`src/rtl/data_sync_pkg.sv`:
```
// Constants shared by the data_sync CDC receiver and its sub-blocks.
package data_sync_pkg;

  localparam int DATA_SYNC_MIN_STAGES = 1;
  localparam int DATA_SYNC_MAX_STAGES = 5;

endpackage

```
`src/rtl/data_sync_sync_chain.sv`:
```
// Generic multi-flop synchronizer chain with asynchronous active-low reset.
// Each stage lives in its own generate block so every flop has exactly one driver.
module sync_chain #(
  parameter int WIDTH      = 1,
  parameter int NUM_STAGES = 2
) (
  input  logic             CLK,
  input  logic             RST,
  input  logic [WIDTH-1:0] async_in,
  output logic [WIDTH-1:0] sync_out
);

  genvar gi;
  generate
    for (gi = 0; gi < NUM_STAGES; gi++) begin : g_stage
      logic [WIDTH-1:0] stage_reg;
      logic [WIDTH-1:0] stage_next;

      if (gi == 0) begin : g_head
        assign stage_next = async_in;
      end else begin : g_tail
        assign stage_next = g_stage[gi-1].stage_reg;
      end

      always_ff @(posedge CLK or negedge RST) begin
        if (!RST) begin
          stage_reg <= '0;
        end else begin
          stage_reg <= stage_next;
        end
      end
    end
  endgenerate

  assign sync_out = g_stage[NUM_STAGES-1].stage_reg;

endmodule

```
`src/rtl/data_sync.sv`:
```
// Destination-domain receiver: synchronizes the bus qualifier, edge-detects it,
// and captures the quasi-static bus on the resulting one-cycle pulse.
module data_sync
  import data_sync_pkg::*;
#(
  parameter int BUS_WIDTH  = 8,
  parameter int NUM_STAGES = 2
) (
  input  logic                 CLK,
  input  logic                 RST,
  input  logic [BUS_WIDTH-1:0] unsync_bus,
  input  logic                 bus_enable,
  output logic [BUS_WIDTH-1:0] sync_bus,
  output logic                 enable_pulse
);

  generate
    if (NUM_STAGES < DATA_SYNC_MIN_STAGES || NUM_STAGES > DATA_SYNC_MAX_STAGES) begin : g_bad_stages
      $error("data_sync: NUM_STAGES out of range");
    end
  endgenerate

  logic                 en_s;
  logic                 pg_reg;
  logic                 pulse_c;
  logic                 enable_pulse_reg;
  logic [BUS_WIDTH-1:0] sync_bus_reg;
  logic [BUS_WIDTH-1:0] sync_bus_next;

  // Only the qualifier is synchronized; the bus is held stable by the source.
  sync_chain #(
    .WIDTH      (1),
    .NUM_STAGES (NUM_STAGES)
  ) u_en_sync (
    .CLK      (CLK),
    .RST      (RST),
    .async_in (bus_enable),
    .sync_out (en_s)
  );

  always_comb begin
    pulse_c       = en_s & ~pg_reg;
    sync_bus_next = sync_bus_reg;
    if (pulse_c) begin
      sync_bus_next = unsync_bus;
    end
  end

  always_ff @(posedge CLK or negedge RST) begin
    if (!RST) begin
      pg_reg           <= 1'b0;
      sync_bus_reg     <= '0;
      enable_pulse_reg <= 1'b0;
    end else begin
      pg_reg           <= en_s;
      sync_bus_reg     <= sync_bus_next;
      enable_pulse_reg <= pulse_c;
    end
  end

  assign sync_bus     = sync_bus_reg;
  assign enable_pulse = enable_pulse_reg;

endmodule

```
`config.mk`:
```
export PLATFORM = ihp-sg13g2
export DESIGN_NAME = data_sync
export DESIGN_NICKNAME = d
export VERILOG_FILES = /design/src/rtl/data_sync_pkg.sv /design/src/rtl/data_sync_sync_chain.sv /design/src/rtl/data_sync.sv
export SDC_FILE = /design/constraint.sdc
export NUM_CORES = 1
export LEC_CHECK = 0
export BUFFER_PORTS_ARGS = -buffer_cell sg13g2_buf_4
export CORE_AREA = 30 30 93 96
export CTS_BUF_LIST = sg13g2_buf_2
export DETAILED_ROUTE_END_ITERATION = 6
export DIE_AREA = 0 0 123 126
export HOLD_SLACK_MARGIN = 0.12
export PLACE_DENSITY_LB_ADDON = 0.2
export SETUP_SLACK_MARGIN = 0.3
export SLEW_MARGIN = 5
export SYNTH_ARGS = -nofsm -noshare
export SYNTH_HDL_FRONTEND = slang
export SYNTH_SLANG_ARGS = --single-unit
```
`constraint.sdc`:
```
create_clock -name CLK -period 1.41 [get_ports CLK]
set_input_delay 0.3525 -clock CLK [delete_from_list [all_inputs] [get_ports CLK]]
set_output_delay 0.3525 -clock CLK [all_outputs]
set_load 0.02 [all_outputs]
```
==> results of run 1 <==
-- synthesized netlist by cell type --
master / count / share of area, %
buf_8: 1 / 3.1
dfrbpq_1: 12 / 76
nor2b_2: 1 / 1.7
mux2_1: 8 / 19
-- per-layer routing --
layer   vias up  part of all wire [%]  global-route usage [%]
Metal5        -                     0                       0
Metal4        0                     0                       0
Metal3        0                    57                    2.84
Metal1      132                     -                       -
Metal2       94                    43                    3.11
-- power groups by stage --
stage | Clock [µW] | Combinational [µW] | Sequential [µW]
global placement | 0 | 110 | 514
global route | 122 | 114 | 507
CTS | 113 | 110 | 506
detailed placement | 0 | 111 | 513
finish | 106 | 106 | 506
floorplan | 0 | 25.8 | 531
-- path summary, 6_finish.rpt --
path,startpoint,end,slack [ns],depth (start not counted)
worst min register to register,u_en_sync.g_stage[0].stage_reg,u_en_sync.sync_out,0.20,0
max in group asynchronous,RST,enable_pulse,0.78,2
worst max-delay path,u_en_sync.sync_out,sync_bus[2],0.57,3
min in group asynchronous,RST,u_en_sync.g_stage[0].stage_reg,0.38,1
worst min-delay path,u_en_sync.g_stage[0].stage_reg,u_en_sync.sync_out,0.20,0
worst max register to register,u_en_sync.sync_out,sync_bus[2],0.57,3
-- critical path: cells and delay by family, from the launching register on --
family | cells | cell delay, ns
and+or+nand+nor | 1 | 0.15
muxes | 1 | 0.20
buffers and inverters | 1 | 0.20
DFF | 1 | 0.19
-- through the flow --
stage / instances / instance area [µm²] / power [µW] / setup WS [ns]
2_1_floorplan: 22 / 769 / 557 / 0.788
3_3_place_gp: 42 / 1040 / 625 / 0.531
3_5_place_dp: 42 / 1040 / 624 / 0.541
4_1_cts: 45 / 1060 / 730 / 0.528
5_1_grt: 45 / 1060 / 743 / 0.495
6_report: 45 / 1060 / 719 / 0.566
-- layout make-up --
cell class	count	share of cell area, %
clock buffers	3	2.56
multi-input cells	9	14.8
flip-flops and latches	12	55.3
repair buffers	21	27.3
-- cells by family after synthesis --
| kind of cell | after synthesis | synth area share (%) |
|---|---|---|
| buffers and inverters | 1 | 3.07 |
| muxes | 8 | 18.9 |
| and+or+nand+nor | 1 | 1.65 |
| DFF | 12 | 76.4 |
==> metrics.csv, run 1 <==
metric;value;unit
Metal2 Wirelength;670;µm
Flop pwr share;70.4;%
Peak supply drop;6.00;mV
initial antenna violation count;0;
max-fanout violation count;0;
port bufs;19;
Die X;123;µm
#FFs+latches synth;12;
initial core utilization;19.2;%
num tapcells;0;
Metal4 wire len;0;µm
share of cells above drive strength 1;51.1;%
DP Wirelength;1320;µm
Layout Utilization;26.5;%
post-CTS setup buffers;0;
Via density;5.02;
CTS tree;done;
vias;226;
Switching Fraction;16.3;%
pwr dens;676;nW/µm²
LEAKAGE;0.192;µW
CP cell instances;nor2b_2, buf_1, mux2_1;
CP Launch Type;flip-flop;
CP endpoint kind;flip-flop;
Hold Crit Class;flip-flop to flip-flop;
Die Footprint;15500;µm²
Final Hold Fails;0;
syn_area_per_cell;35.0;µm²
global-route wire length before repair;2160;µm
Worst Path Arrival;0.90;ns
CTS HTree Levels;1;
vias in the first global route;282;
GRT Overall Usage;1.48;%
maximum buffer depth of the clock tree;2;
CTS buffer count;3;
Slew HR;92.7;%
most common cell after layout, fill and taps aside;buf_4;
Final min period;0.844;ns
Clk network pwr share;14.8;%
num ports;20;
Final nets;58;
number of flip-flops in the largest register;8;
slowest stage delay, CP;0.20;ns
Routed Metal3 length;887;µm
Iteration-0 DRC Markers;1;
MaxCap Viol Count;0;
CTS root buf;buf_2;
Multi-input gate area;158;µm²
result of the run;finished, final reports clean;
register area;588;µm²
clock skew;0.00170;ns
Worst-Skew Late Latency;0.16;ns
total core area;4010;µm²
total negative setup slack;0;ns
Synth cell types;4;
Worst Path Required;1.46;ns
Slew Limit Fails;0;
Worst-Margin Slew;0.183;ns
final WL;1560;µm
Ys Warns;1;
Antenna Violating Nets Remaining;0;
Tcrit/Tclk final;59.9;%
Setup Viol. Count Final;0;
Layout area overhead;38.2;%
CP max-delay cell;buf_1;
residual DRC count;0;
n_diodes;0;
fill cell count;270;
CP Max Fanout;6;
First-pass DRT Iterations;2;
RSZ-0062 raised after global routing;no;
Final Wtd Congestion;0.510;
Combinational Power Share;14.8;%
cell area after synthesis;769;µm²
total congestion overflow;0;
post-CTS sizing;0;
largest net degree at the start of global routing;8;
Post-CTS Hold Buffers;0;
switching power;117;µW
Worst-path clk slew;0.06;ns
WHS;0.204;ns
f_max;1.18;GHz
Routed wire per std cell;34.6;µm
most frequent cells in the layout;buf_4 (19), dfrbpq_1 (12), mux2_1 (8);
WS Path Type;flip-flop to flip-flop;
Die Y;126;µm
Internal;601;µW
gate count of the mapped netlist;22;
row count;17;
CTS Sinks;12;
Synthesized Nets;33;
Seq/Total Area, Yosys;76.4;%
Note: power is estimated with default switching activity, not from simulation.
==> run 2, diff against run 1 <==
--- a/config.mk
+++ b/config.mk
@@ -5,6 +5,7 @@
 export SDC_FILE = /design/constraint.sdc
 export NUM_CORES = 1
 export LEC_CHECK = 0
+export ABC_AREA = 1
 export BUFFER_PORTS_ARGS = -buffer_cell sg13g2_buf_4
 export CORE_AREA = 30 30 93 96
 export CTS_BUF_LIST = sg13g2_buf_2
==> constraint.sdc (replaced) <==
create_clock -name CLK -period 0.8 [get_ports CLK]
set_input_delay 0.2 -clock CLK [delete_from_list [all_inputs] [get_ports CLK]]
set_output_delay 0.2 -clock CLK [all_outputs]
set_load 0.02 [all_outputs]
==> run 2 against run 1 <==
Synthesized cell count increased by 82%. Largest power group unchanged. Critical path type unchanged. Maximum frequency is 28% higher. Hold slack worse by 0.085 ns. Combinational power grew to 2.7 times the previous value. Sequential share of layout area shrank 14 points. Sequential power grew 81%. Clock power rose by 100%. Cell count up 69%.
==> metrics.csv, run 2 <==
metric;value;unit
maximum buffer depth of the clock tree;2;
Die Footprint;15500;µm²
Final nets;88;
CTS Sinks;12;
CP endpoint kind;flip-flop;
initial core utilization;21.2;%
Worst-path clk slew;0.06;ns
Hold Crit Class;primary input to flip-flop;
worst slack, placed;0.105;ns
most frequent cell after synthesis;nand2_1;
Routed wire per std cell;25.4;µm
MaxCap Viol Count;0;
RSZ-0062 raised after global routing;yes;
CP Max Fanout;3;
global-route wire length before repair;3050;µm
cell area after synthesis;851;µm²
initial antenna violation count;0;
Slew HR;95.7;%
Setup Viol. Count Final;0;
Worst Slack Setup Final;0.139;ns
Iteration-0 DRC Markers;1;
f_max;1.51;GHz
CTS HTree Levels;1;
num ports;20;
Metal4 wire len;0;µm
switching power;248;µW
Reg2Reg Depth;5;
num tapcells;0;
clock skew;0.00363;ns
LEAKAGE;0.173;µW
Hold Crit Depth;1;
largest cells by area after synthesis;dfrbpq_1 (69%), nand2_1 (14%), nand3_1 (8.5%), inv_16 (4.1%), buf_8 (2.8%);
Final min period;0.661;ns
Switching Fraction;17.6;%
Worst-Margin Slew;0.109;ns
post-route design area;1470;µm²
largest net degree at the start of global routing;9;
n_diodes;0;
final WL;1930;µm
Clk network pwr share;15.0;%
max-fanout violation count;0;
Synthesized Nets;51;
Die Y;126;µm
Synth top area share;69.1;%
Worst Path Arrival;0.72;ns
Tcrit/Tclk final;82.6;%
most frequent cells in the layout;nand2_2 (15), buf_4 (13), buf_8 (12);
share of cells above drive strength 1;73.7;%
Routed Metal3 length;901;µm
Worst-Skew Late Latency;0.16;ns
total negative setup slack;0;ns
Seq/Total Area, Yosys;69.1;%
Slew Limit Fails;0;
most common cell after layout, fill and taps aside;nand2_2;
CP Launch Type;flip-flop;
CTS buffer count;3;
Layout area overhead;72.5;%
Metal2 Wirelength;1030;µm
Via density;4.64;
Antenna Violating Nets Remaining;0;
Worst Path Required;0.86;ns
CTS root buf;buf_2;
Final Hold Fails;0;
placed cell area;1140;µm²
WHS;0.119;ns
row count;17;
vias;353;
Final Power;1410;µW
gate count of the mapped netlist;40;
Synth cell types;7;
Combinational Power Share;20.2;%
largest area contributor in the netlist;dfrbpq_1;
port bufs;19;
number of flip-flops in the largest register;8;
result of the run;finished, final reports clean;
CTS tree;done;
First-pass DRT Iterations;2;
pwr dens;961;nW/µm²
GRT Overall Usage;1.89;%
Flop pwr share;64.8;%
Max Used Layer;Metal3;
total core area;4010;µm²
residual DRC count;0;
Die X;123;µm
Ys Warns;1;
vias in the first global route;431;
#FFs+latches synth;12;
Top FF cell, synth;dfrbpq_1;
Internal;1160;µW
Synth top cells by count;nand2_1 (16), dfrbpq_1 (12), nand3_1 (8);
Final Wtd Congestion;0.496;
total congestion overflow;0;
Peak supply drop;8.31;mV
WS Path Type;flip-flop to flip-flop;
syn_area_per_cell;21.3;µm²
## run 2: changes by cell type after synthesis, sizes merged
cell   change
inv        +2
mux2       -8
nand2     +17
nand3      +8
nor2b      -1
## run 2: layout make-up
class,instances,area (µm²)
Clock buffer,4,36.3
Fill cell,260,2540
Inverter,2,45.4
Multi-Input combinational cell,25,250
Sequential cell,12,606
Timing Repair Buffer,33,530
## run 2: worst paths after layout
path | start | endpoint | slack (ns)
setup reg to reg | pg_reg | sync_bus[3] | 0.14
max in group asynchronous | RST | pg_reg | 0.42
setup / recovery | pg_reg | sync_bus[3] | 0.14
min in group asynchronous | RST | sync_bus[6] | 0.23
hold reg to reg | u_en_sync.g_stage[0].stage_reg | u_en_sync.sync_out | 0.20
hold / removal | bus_enable | u_en_sync.g_stage[0].stage_reg | 0.12
## run 2: cell families (layout without fill, tap and decap cells)
| family | after synthesis | count (layout) | synth area share, % |
|---|---|---|---|
| flip-flops | 12 | 12 | 69.1 |
| AND/OR/NAND/NOR | 25 | 25 | 23.5 |
| buffers and inverters | 3 | 39 | 7.46 |
## run 2: layer usage
layer	track usage, %	vias to the layer above
Metal5	0	-
Metal4	0	0
Metal3	3.49	0
Metal2	4.15	142
Metal1	-	211
## run 2: per-stage QoR
step / cells / util [%]
global route: 76 / 36.6
detailed placement: 62 / 28.5
global placement: 62 / 28.5
CTS: 75 / 35.2
floorplan: 40 / -
finish: 76 / 36.6
## run 2: critical path, cell delays in order, from the launching register on
cell	delay (ns)
dfrbpq_2	0.24
inv_16	0.03
nand2_2	0.10
buf_8	0.11
nand2_2	0.03
nand2_2	0.04
## run 2: repair_timing
item / CTS / global route
setup buffers: 9 / 1
endpoints found under the setup margin: 19 / 19
pin swaps: 0 / 1
cloned: 0 / 0
resized for setup: 31 / 12
hold endpoints to repair: 1 / 1
## run 2: power by group through the flow
stage	clock, µW	sequential [µW]	combinational [µW]
after detailed placement	0	906	177
after CTS	222	913	270
after global routing	244	917	307
final	212	914	285
after floorplan	0	930	39.1
after global placement	0	907	179
==> run 3, diff against run 2 <==
--- a/config.mk
+++ b/config.mk
@@ -5,7 +5,7 @@
 export SDC_FILE = /design/constraint.sdc
 export NUM_CORES = 1
 export LEC_CHECK = 0
-export ABC_AREA = 1
+export ABC_AREA = 0
 export BUFFER_PORTS_ARGS = -buffer_cell sg13g2_buf_4
 export CORE_AREA = 30 30 93 96
 export CTS_BUF_LIST = sg13g2_buf_2
==> run 3 against run 2 <==
Wire length decreased by 16%. Sequential power is essentially flat. Global-route usage down 0.32 points. Final area is 18% lower. Combinational power is 8.1% lower. Critical path depth down 2. First-iteration DRC count is 100% higher. Hold slack got worse by 0.0023 ns. Sequential share of layout area grew 8.2 points. Die area is the same. Largest cell class unchanged. Highest routed layer unchanged.
==> metrics.csv, run 3 (same netlist as run 1, synthesis figures left out) <==
metric;value;unit
result of the run;finished, final reports clean;
most frequent cells in the layout;buf_4 (11), buf_8 (9), mux2_1 (8);
clock skew;0.000932;ns
Iteration-0 DRC Markers;2;
most common cell after layout, fill and taps aside;buf_4;
WS Path Type;flip-flop to flip-flop;
Die Y;126;µm
CP Max Fanout;5;
WHS;0.116;ns
fill cell count;262;
hold worst-path end;u_en_sync.g_stage[0].stage_reg;
Slew HR;96.4;%
Multi-input gate area;158;µm²
Metal4 wire len;0;µm
Worst Path Required;0.86;ns
initial antenna violation count;0;
DP Wirelength;1310;µm
Antenna Violating Nets Remaining;0;
initial core utilization;19.2;%
num ports;20;
total negative setup slack;0;ns
number of flip-flops in the largest register;8;
CTS tree;done;
RSZ-0062 raised after global routing;yes;
Layout area overhead;57.3;%
CTS HTree Levels;1;
Reg-to-Reg End;sync_bus[1];
Worst Path Arrival;0.74;ns
Top Family by Delay on Critical Path;flip-flops;
CTS root buf;buf_2;
n_diodes;0;
Tcrit/Tclk final;85.7;%
Final nets;64;
vias;264;
CP cell instances;nor2b_2, buf_2, mux2_1;
total core area;4010;µm²
vias in the first global route;330;
pwr dens;1130;nW/µm²
Routed Metal3 length;906;µm
Worst-Margin Slew;0.0900;ns
Peak supply drop;3.98;mV
share of cells above drive strength 1;62.7;%
f_max;1.46;GHz
register area;599;µm²
Worst Path Buf+Inv;1;
Reg2Reg Depth;3;
row count;17;
register-to-register setup slack;0.11;ns
Metal2 Wirelength;715;µm
maximum buffer depth of the clock tree;2;
port bufs;19;
Hold Crit Class;primary input to flip-flop;
MaxCap Viol Count;0;
Die X;123;µm
GRT Overall Usage;1.58;%
residual DRC count;0;
Final Hold Fails;0;
CTS Sinks;12;
LEAKAGE;0.186;µW
total congestion overflow;0;
global-route wire length before repair;2470;µm
slowest stage delay, CP;0.19;ns
CP max-delay cell;dfrbpq_1;
Worst-path clk slew;0.06;ns
Final min period;0.685;ns
Hold Crit Depth;1;
RR Startpoint;u_en_sync.sync_out;
CTS buffer count;3;
Worst-Skew Late Latency;0.16;ns
Final Wtd Congestion;0.513;
placed cell area;1050;µm²
CP endpoint kind;flip-flop;
num tapcells;0;
Setup Viol. Count Final;0;
First-pass DRT Iterations;2;
largest net degree at the start of global routing;8;
max-fanout violation count;0;
Hold Startpoint;bus_enable;
CP Launch Type;flip-flop;
final WL;1620;µm
Die Footprint;15500;µm²
Routed wire per std cell;31.8;µm
post-route design area;1210;µm²
Slew Limit Fails;0;
Via density;5.18;
[run 3: cell types whose count changed in the layout (fill, tap and decap cells not counted), sizes merged]
cell and change:
nand3 -8, nand2 -17, inv -2, mux2 +8, buf -7, nor2b +1
[run 3: per-layer routing]
metal   track usage [%]  up-vias  share of wire (%)
Metal1                -      144                  -
Metal2             3.29      120                 44
Metal3             3.04        0                 56
Metal4                0        0                  0
Metal5                0        -                  0
[run 3: what timing repair did]
action	in CTS	in global routing
setup endpoints to repair	18	18
gates resized for setup	17	1
endpoints found under the hold margin	1	1
setup buffers	4	1
[run 3: through the flow]
step           instances  power, µW  setup slack [ns]  utilization (%)
2_1_floorplan         22        982             0.178                -
3_3_place_gp          43       1100            0.0814             26.1
3_5_place_dp          43       1100            0.0555             26.1
4_1_cts               50       1380             0.104             30.0
5_1_grt               51       1420            0.0782             30.2
6_report              51       1370             0.115             30.2
[run 3: power by group]
part / internal [µW] / switching (µW)
Sequential: 884 / 30.8
Combinational: 181 / 81.1
Clock: 75.1 / 116
Total: 1140 / 227
[run 3: worst max-delay path by stage]
stage | from | endpoint | cells past startpoint
3_3_place_gp | u_en_sync.sync_out | sync_bus[5] | 3
2_1_floorplan | u_en_sync.sync_out | sync_bus[0] | 3
5_1_grt | u_en_sync.sync_out | sync_bus[7] | 3
4_1_cts | u_en_sync.sync_out | sync_bus[7] | 3
3_5_place_dp | u_en_sync.sync_out | sync_bus[4] | 3
6_report | u_en_sync.sync_out | sync_bus[1] | 3
[run 3: layout make-up]
type | count | area share (%)
Multi-Input combinational cell | 9 | 13.0
Clock buffer | 3 | 2.25
Sequential cell | 12 | 49.5
Timing Repair Buffer | 27 | 35.2
